## src/rtl/mem_arbiter.sv

```systemverilog
// Two-port round-robin arbiter that funnels fetch and data requests into one memory access unit.
// Each accepted access takes three cycles: latch in IDLE, issue, then respond.
module mem_arbiter (
   input  logic        clk,
   input  logic        rst_n,
   input  logic        f_req,
   input  logic [31:0] f_addr,
   output logic        f_gnt,
   output logic        f_rvalid,
   output logic [31:0] f_rdata,
   output logic        f_fault,
   input  logic        d_req,
   input  logic [2:0]  d_op,
   input  logic [31:0] d_addr,
   input  logic [31:0] d_wdata,
   output logic        d_gnt,
   output logic        d_rvalid,
   output logic [31:0] d_rdata,
   output logic        d_fault,
   output logic [2:0]  mem_op,
   output logic [31:0] mem_addr,
   output logic [31:0] mem_in,
   input  logic [31:0] mem_out,
   input  logic        mem_fault
);

   typedef enum logic [1:0] {
      IDLE  = 2'd0,
      ISSUE = 2'd1,
      RESP  = 2'd2
   } state_t;

   localparam logic       LAST_FETCH = 1'b0;
   localparam logic       LAST_DATA  = 1'b1;
   localparam logic [2:0] OP_IDLE    = 3'b011;
   localparam logic [2:0] OP_LW      = 3'b010;

   state_t      state_r;
   logic        last_r;
   logic        who_r;
   logic        store_r;
   logic        prefault_r;
   logic [31:0] lat_addr_r;
   logic [31:0] lat_wdata_r;
   logic [2:0]  mem_op_r;
   logic        f_gnt_r;
   logic        d_gnt_r;
   logic        f_rvalid_r;
   logic        d_rvalid_r;

   logic        pick_f_s;
   logic        pick_d_s;
   logic [2:0]  sel_op_s;
   logic [31:0] sel_addr_s;
   logic [31:0] sel_wdata_s;
   logic [31:0] resp_data_s;
   logic        resp_fault_s;

   // Invalid size codes and misaligned half/word accesses never reach memory.
   function automatic logic pre_fault_f(input logic [2:0] op, input logic [1:0] addr_lo);
      logic bad;
      case (op[1:0])
         2'b00:   bad = 1'b0;
         2'b01:   bad = addr_lo[0];
         2'b10:   bad = (addr_lo != 2'b00);
         default: bad = 1'b1;
      endcase
      return bad;
   endfunction

   // Round-robin winner selection and the request fields to latch.
   always_comb begin
      pick_f_s    = 1'b0;
      pick_d_s    = 1'b0;
      if (f_req && (!d_req || (last_r == LAST_DATA))) begin
         pick_f_s = 1'b1;
      end else if (d_req) begin
         pick_d_s = 1'b1;
      end else begin
         pick_f_s = 1'b0;
      end
      if (pick_f_s) begin
         sel_op_s    = OP_LW;
         sel_addr_s  = f_addr;
         sel_wdata_s = 32'h0000_0000;
      end else begin
         sel_op_s    = d_op;
         sel_addr_s  = d_addr;
         sel_wdata_s = d_wdata;
      end
   end

   // Access sequencer; reset drops mem_op to idle at once so an aborted store never commits.
   always_ff @(posedge clk or negedge rst_n) begin
      if (!rst_n) begin
         state_r     <= IDLE;
         last_r      <= LAST_DATA;
         who_r       <= 1'b0;
         store_r     <= 1'b0;
         prefault_r  <= 1'b0;
         lat_addr_r  <= 32'h0000_0000;
         lat_wdata_r <= 32'h0000_0000;
         mem_op_r    <= OP_IDLE;
         f_gnt_r     <= 1'b0;
         d_gnt_r     <= 1'b0;
         f_rvalid_r  <= 1'b0;
         d_rvalid_r  <= 1'b0;
      end else begin
         case (state_r)
            IDLE: begin
               if (pick_f_s || pick_d_s) begin
                  state_r     <= ISSUE;
                  last_r      <= pick_d_s;
                  who_r       <= pick_d_s;
                  store_r     <= sel_op_s[2];
                  prefault_r  <= pre_fault_f(sel_op_s, sel_addr_s[1:0]);
                  lat_addr_r  <= sel_addr_s;
                  lat_wdata_r <= sel_wdata_s;
                  mem_op_r    <= pre_fault_f(sel_op_s, sel_addr_s[1:0]) ? OP_IDLE : sel_op_s;
                  f_gnt_r     <= pick_f_s;
                  d_gnt_r     <= pick_d_s;
               end else begin
                  state_r <= IDLE;
               end
            end
            ISSUE: begin
               state_r    <= RESP;
               mem_op_r   <= OP_IDLE;
               f_gnt_r    <= 1'b0;
               d_gnt_r    <= 1'b0;
               f_rvalid_r <= ~who_r;
               d_rvalid_r <= who_r;
            end
            RESP: begin
               state_r    <= IDLE;
               f_rvalid_r <= 1'b0;
               d_rvalid_r <= 1'b0;
            end
            default: begin
               state_r    <= IDLE;
               mem_op_r   <= OP_IDLE;
               f_gnt_r    <= 1'b0;
               d_gnt_r    <= 1'b0;
               f_rvalid_r <= 1'b0;
               d_rvalid_r <= 1'b0;
            end
         endcase
      end
   end

   // Memory result arrives during RESP, so the response data path is gated by the registered strobe.
   always_comb begin
      if (store_r || prefault_r) begin
         resp_data_s = 32'h0000_0000;
      end else begin
         resp_data_s = mem_out;
      end
      resp_fault_s = mem_fault | prefault_r;
   end

   assign f_gnt    = f_gnt_r;
   assign d_gnt    = d_gnt_r;
   assign f_rvalid = f_rvalid_r;
   assign d_rvalid = d_rvalid_r;
   assign f_rdata  = f_rvalid_r ? resp_data_s : 32'h0000_0000;
   assign d_rdata  = d_rvalid_r ? resp_data_s : 32'h0000_0000;
   assign f_fault  = f_rvalid_r & resp_fault_s;
   assign d_fault  = d_rvalid_r & resp_fault_s;
   assign mem_op   = mem_op_r;
   assign mem_addr = lat_addr_r;
   assign mem_in   = lat_wdata_r;

endmodule

```

## config.mk

```make
export PLATFORM = ihp-sg13g2
export DESIGN_NAME = mem_arbiter
export DESIGN_NICKNAME = d
export VERILOG_FILES = /design/src/rtl/mem_arbiter.sv
export SDC_FILE = /design/constraint.sdc
export NUM_CORES = 1
export LEC_CHECK = 0
export CORE_AREA = 30 30 134 147
export CTS_CLUSTER_DIAMETER = 50
export DETAILED_ROUTE_END_ITERATION = 12
export DIE_AREA = 0 0 164 177
export DONT_BUFFER_PORTS = 1
export HOLD_SLACK_MARGIN = 0.06
export MAX_ROUTING_LAYER = Metal4
export PLACE_DENSITY = 0.8
export SYNTH_ARGS = -nofsm -noshare
export SYNTH_HDL_FRONTEND = slang
export SYNTH_SLANG_ARGS = --single-unit
```

## constraint.sdc

```tcl
create_clock -name clk -period 1.2 [get_ports clk]
set_clock_uncertainty 0.05 [all_clocks]
set_input_delay 0.06 -clock clk [delete_from_list [all_inputs] [get_ports clk]]
set_output_delay 0.06 -clock clk [all_outputs]
set_load 0.02 [all_outputs]
```

==> impl_results.html <==
<table>
<tr><th>Metric</th><th>Value</th></tr>
<tr><th colspan="2">Status</th></tr>
<tr><td>Run status</td><td>finished with violations</td></tr>
<tr><td>Violated checks</td><td>hold timing, fanout limit</td></tr>
<tr><th colspan="2">Setup path</th></tr>
<tr><td>Startpoint Class</td><td>register</td></tr>
<tr><td>Critical Path, Cell by Cell</td><td>nor2_2 -&gt; and2_2 -&gt; buf_16 -&gt; buf_16 -&gt; buf_16 -&gt; and2_2</td></tr>
<tr><td>CP peak stage delay</td><td>0.19 ns</td></tr>
<tr><td>Crit path capture type</td><td>output pin</td></tr>
<tr><td>Critical path type</td><td>register to output pin</td></tr>
<tr><td>Cell type with the highest occurrence count on the critical path</td><td>sg13g2_buf_16</td></tr>
<tr><td>Crit-path leading delay family</td><td>simple AND/OR/NAND/NOR gates</td></tr>
<tr><td>Data required time of the critical path</td><td>1.09 ns</td></tr>
<tr><td>Cell at the slowest stage of the critical path</td><td>sg13g2_dfrbpq_2</td></tr>
<tr><td>CP Max Fanout</td><td>8</td></tr>
<tr><td>Arrival time of data at the critical path endpoint</td><td>1.08 ns</td></tr>
<tr><td>Critical path buffer and inverter count</td><td>3</td></tr>
<tr><th colspan="2">Power and ir drop</th></tr>
<tr><td>Sw power</td><td>3.31 mW</td></tr>
<tr><td>Part of the total power dissipated in sequential elements</td><td>0.560</td></tr>
<tr><td>Portion of total power attributed to the clock network</td><td>0.151</td></tr>
<tr><td>VDD IR-drop max</td><td>0.0104 V</td></tr>
<tr><td>Combinational group share of total power</td><td>0.289</td></tr>
<tr><td>Total design power</td><td>11.0 mW</td></tr>
<tr><td>Power density normalized to cell area</td><td>1170 mW/mm²</td></tr>
<tr><td>Switching Fraction</td><td>0.301</td></tr>
<tr><td>Internal power component</td><td>7.70 mW</td></tr>
<tr><td>Static Leak</td><td>258 nW</td></tr>
<tr><th colspan="2">Drt</th></tr>
<tr><td>Routed wire length per instance</td><td>48.1 µm</td></tr>
<tr><td>Detail Route Antenna Nets</td><td>0</td></tr>
<tr><td>Drt drc</td><td>0</td></tr>
<tr><td>Routed vias</td><td>3197</td></tr>
<tr><td>Drt first pass iters</td><td>4</td></tr>
<tr><td>DR iter-0 viols</td><td>214</td></tr>
<tr><td>Final Routed Wirelength</td><td>23.5 mm</td></tr>
<tr><td>Drt via density</td><td>6.55</td></tr>
<tr><th colspan="2">Floorplanning</th></tr>
<tr><td>Core region area</td><td>0.0118 mm²</td></tr>
<tr><td>Die width</td><td>164 µm</td></tr>
<tr><td>TAP cells</td><td>0</td></tr>
<tr><td># IOs</td><td>273</td></tr>
<tr><td>Starting utilization of the core area</td><td>0.592</td></tr>
<tr><td>Die ar.</td><td>0.0290 mm²</td></tr>
<tr><td>Number of rows created at floorplan</td><td>30</td></tr>
<tr><td>Die span in y</td><td>177 µm</td></tr>
<tr><th colspan="2">Synth</th></tr>
<tr><td>Dominant cell type by area after synthesis</td><td>sg13g2_dfrbpq_1</td></tr>
<tr><td>Yosys synthesis warning count</td><td>1</td></tr>
<tr><td>Count of unique library cells instantiated by Yosys</td><td>26</td></tr>
<tr><td>Net Count, Synth</td><td>481</td></tr>
<tr><td>Share of the synthesized area in the top cell type</td><td>0.542</td></tr>
<tr><td>Seq/Total Area, Yosys</td><td>0.542</td></tr>
<tr><td>Mean instance size in the synthesized netlist</td><td>20.2 µm²</td></tr>
<tr><td>Netlist area before placement</td><td>0.00696 mm²</td></tr>
<tr><td>Largest cells by area after synthesis</td><td>sg13g2_dfrbpq_1, sg13g2_mux2_1, sg13g2_and2_1</td></tr>
<tr><td>Synthesized instance count</td><td>345</td></tr>
<tr><td>Flop and latch count out of synthesis</td><td>77</td></tr>
<tr><th colspan="2">Timing</th></tr>
<tr><td>Slew HR</td><td>0.911</td></tr>
<tr><td>Final setup TNS</td><td>0 ns</td></tr>
<tr><td>Worst hold slack after final layout</td><td>-0.221 ns</td></tr>
<tr><td>Tcrit/Tclk final</td><td>0.989</td></tr>
<tr><td>Setup repair after global routing missed its margin</td><td>yes</td></tr>
<tr><td>Pins over their fanout limit</td><td>1</td></tr>
<tr><td>Max-slew violations</td><td>0</td></tr>
<tr><td>Peak Freq</td><td>843 MHz</td></tr>
<tr><td>Final Hold Viols</td><td>77</td></tr>
<tr><td>Slew @ Worst Pin</td><td>0.224 ns</td></tr>
<tr><td>Final critical path time including I/O delays and setup</td><td>1.19 ns</td></tr>
<tr><td>Setup violation total in the final timing report</td><td>0</td></tr>
<tr><td>Crit path setup slack, layout</td><td>0.0135 ns</td></tr>
<tr><th colspan="2">Cells and area</th></tr>
<tr><td>Fill cell total of the finished layout</td><td>391</td></tr>
<tr><td>Synthesis-to-layout area growth</td><td>34.9%</td></tr>
<tr><td>Count of nets after finishing</td><td>623</td></tr>
<tr><td>Core utilization of the finished layout</td><td>0.798</td></tr>
<tr><td>Fraction of final layout cells with drive strength greater than 1</td><td>0.189</td></tr>
<tr><td>Finished layout cell area</td><td>0.00939 mm²</td></tr>
<tr><td>Antenna diode count</td><td>0</td></tr>
<tr><th colspan="2">Min path</th></tr>
<tr><td>Type of the tightest min-delay check</td><td>primary input to async pin</td></tr>
<tr><th colspan="2">GRT</th></tr>
<tr><td>Most congested layer reported by global routing</td><td>Metal2</td></tr>
<tr><td>Metal3 capacity usage during global routing</td><td>0.166</td></tr>
<tr><td>Antenna violations before repair</td><td>0</td></tr>
<tr><td>Metal2 Usage GRT</td><td>0.247</td></tr>
<tr><td>Gr usage total</td><td>0.140</td></tr>
<tr><td>Wire length of the first global-routing pass</td><td>30.5 mm</td></tr>
<tr><td>Total global routing overflow</td><td>0</td></tr>
<tr><td>Largest net degree at the start of global routing</td><td>78</td></tr>
<tr><td>GR Util Metal4</td><td>0</td></tr>
<tr><td>Number of global-route vias before repair</td><td>3265</td></tr>
<tr><th colspan="2">CTS</th></tr>
<tr><td>Clk buf depth</td><td>2</td></tr>
<tr><td>Clock transition at the register clock pins on the worst setup and hold paths after CTS</td><td>0.04 ns</td></tr>
<tr><td>Worst skew pair latency</td><td>0.33 ns</td></tr>
<tr><td>Root Buffer Master</td><td>sg13g2_buf_4</td></tr>
<tr><td>Number of buffers inserted during clock tree synthesis</td><td>17</td></tr>
<tr><td>Level count of the clock H-tree</td><td>4</td></tr>
<tr><td>TritonCTS clock tree</td><td>done</td></tr>
<tr><td>Sink Count</td><td>77</td></tr>
<tr><th colspan="2">Place</th></tr>
<tr><td>Estimated wirelength of the detail-placed design</td><td>15.9 mm</td></tr>
<tr><td>Area after detailed placement</td><td>0.00694 mm²</td></tr>
<tr><td>Port Buffer Count</td><td>0</td></tr>
<tr><td>Post-place setup slack</td><td>0.0806 ns</td></tr>
<tr><td>Routability-driven placement congestion ratio</td><td>0.876</td></tr>
<tr><th colspan="2">Job</th></tr>
<tr><td>Max-cap violation count</td><td>0</td></tr>
</table>
==> synthesized netlist by cell type, drive strengths merged <==
cell     n
a21oi    4
buf     23
and2    68
nand2   10
and3     1
nor2b    3
nor2     5
nand2b   3
a22oi   34
o21ai    7
inv     39
or2      2
mux2    65
a21o     3
dfrbpq  77
a221oi   1
==> cells by family (layout without fill, tap and decap cells) <==
group	count (synthesis)	count (layout)	share of synthesized area
AO/OA/AOI/OAI	49	49	0.0749
multiplexers	65	65	0.171
AND/OR/NAND/NOR	92	92	0.118
buffers and inverters	62	205	0.0941
flip-flops	77	77	0.542
==> power groups by stage <==
stage | registers [mW] | logic, mW | clock network [mW]
3_5_place_dp | 6.15 | 2.60 | 0
6_report | 6.16 | 3.18 | 1.67
2_1_floorplan | 5.85 | 2.19 | 0
4_1_cts | 6.15 | 3.08 | 1.69
3_3_place_gp | 6.15 | 2.50 | 0
5_1_grt | 6.26 | 3.39 | 1.78
==> worst paths after layout <==
path | endpoint | from | slack [ns] | depth (start not counted)
setup / recovery | d_rdata[27] | store_r$_DFFE_PN0P_ | 0.01 | 6
hold / removal | mem_addr[9]$_DFFE_PN0P_ | rst_n | -0.22 | 0
setup reg to reg | mem_addr[13]$_DFFE_PN0P_ | state_r[0]$_DFF_PN0_ | 0.08 | 6
hold reg to reg | mem_op[0]$_DFFE_PN1P_ | mem_op[0]$_DFFE_PN1P_ | 0.26 | 2
max in group asynchronous | mem_in[28]$_DFFE_PN0P_ | rst_n | 1.26 | 0
min in group clk | d_rdata[16] | mem_out[16] | 0.16 | 1
==> layout make-up <==
class | instances | area, µm² | share of cell area
multi-input combinational | 206 | 2610 | 0.278
clock buffer | 17 | 392 | 0.0417
inverter | 39 | 225 | 0.0240
clock inverter | 3 | 16.3 | 0.00174
timing repair buffer | 146 | 2370 | 0.253
sequential | 77 | 3780 | 0.402
==> worst reg2reg max path: cells and delay by family, from the launching register on <==
family	cells	stage delay [ns]
buffers and inverters	3	0.32
AND/OR/NAND/NOR	2	0.20
flip-flops	1	0.22
multiplexers	1	0.21
==> layer usage <==
layer   wire [µm]  up-vias
Metal4        641        0
Metal3      11200      100
Metal1          -     1496
Metal2      11700     1601
Metal5          0        -
==> layout by cell type (no fill, tap or decap), drive strengths merged <==
cell,count
and3,1
and2,68
a221oi,1
dfrbpq,77
nor2b,3
o21ai,7
buf,54
or2,2
mux2,65
a21o,3
a22oi,34
nand2,10
a21oi,4
nand2b,3
nor2,5
inv,42
dlygate4sd3,109
==> timing repair <==
action	4_1_cts	5_1_grt
endpoints found under the setup margin	43	57
gates resized for setup	45	8
setup buffers	8	0
hold buffers	101	9
pin swaps	18	10
endpoints found under the hold margin	151	82
==> through the flow <==
step                      hold slack [ns]  instances
after floorplan                     0.107        345
after global placement              0.123        353
after detailed placement            0.127        353
after CTS                          -0.193        482
after global routing               -0.225        488
final                              -0.221        488
==> registers in the layout, summed over array words and instances (netlist names) <==
register    cells
mem_addr       32
mem_in         32
mem_op          3
state_r         2
d_gnt           1
d_rvalid        1
f_gnt           1
f_rvalid        1
last_r          1
prefault_r      1
store_r         1
who_r           1
Note: power is estimated with default switching activity, not from simulation.
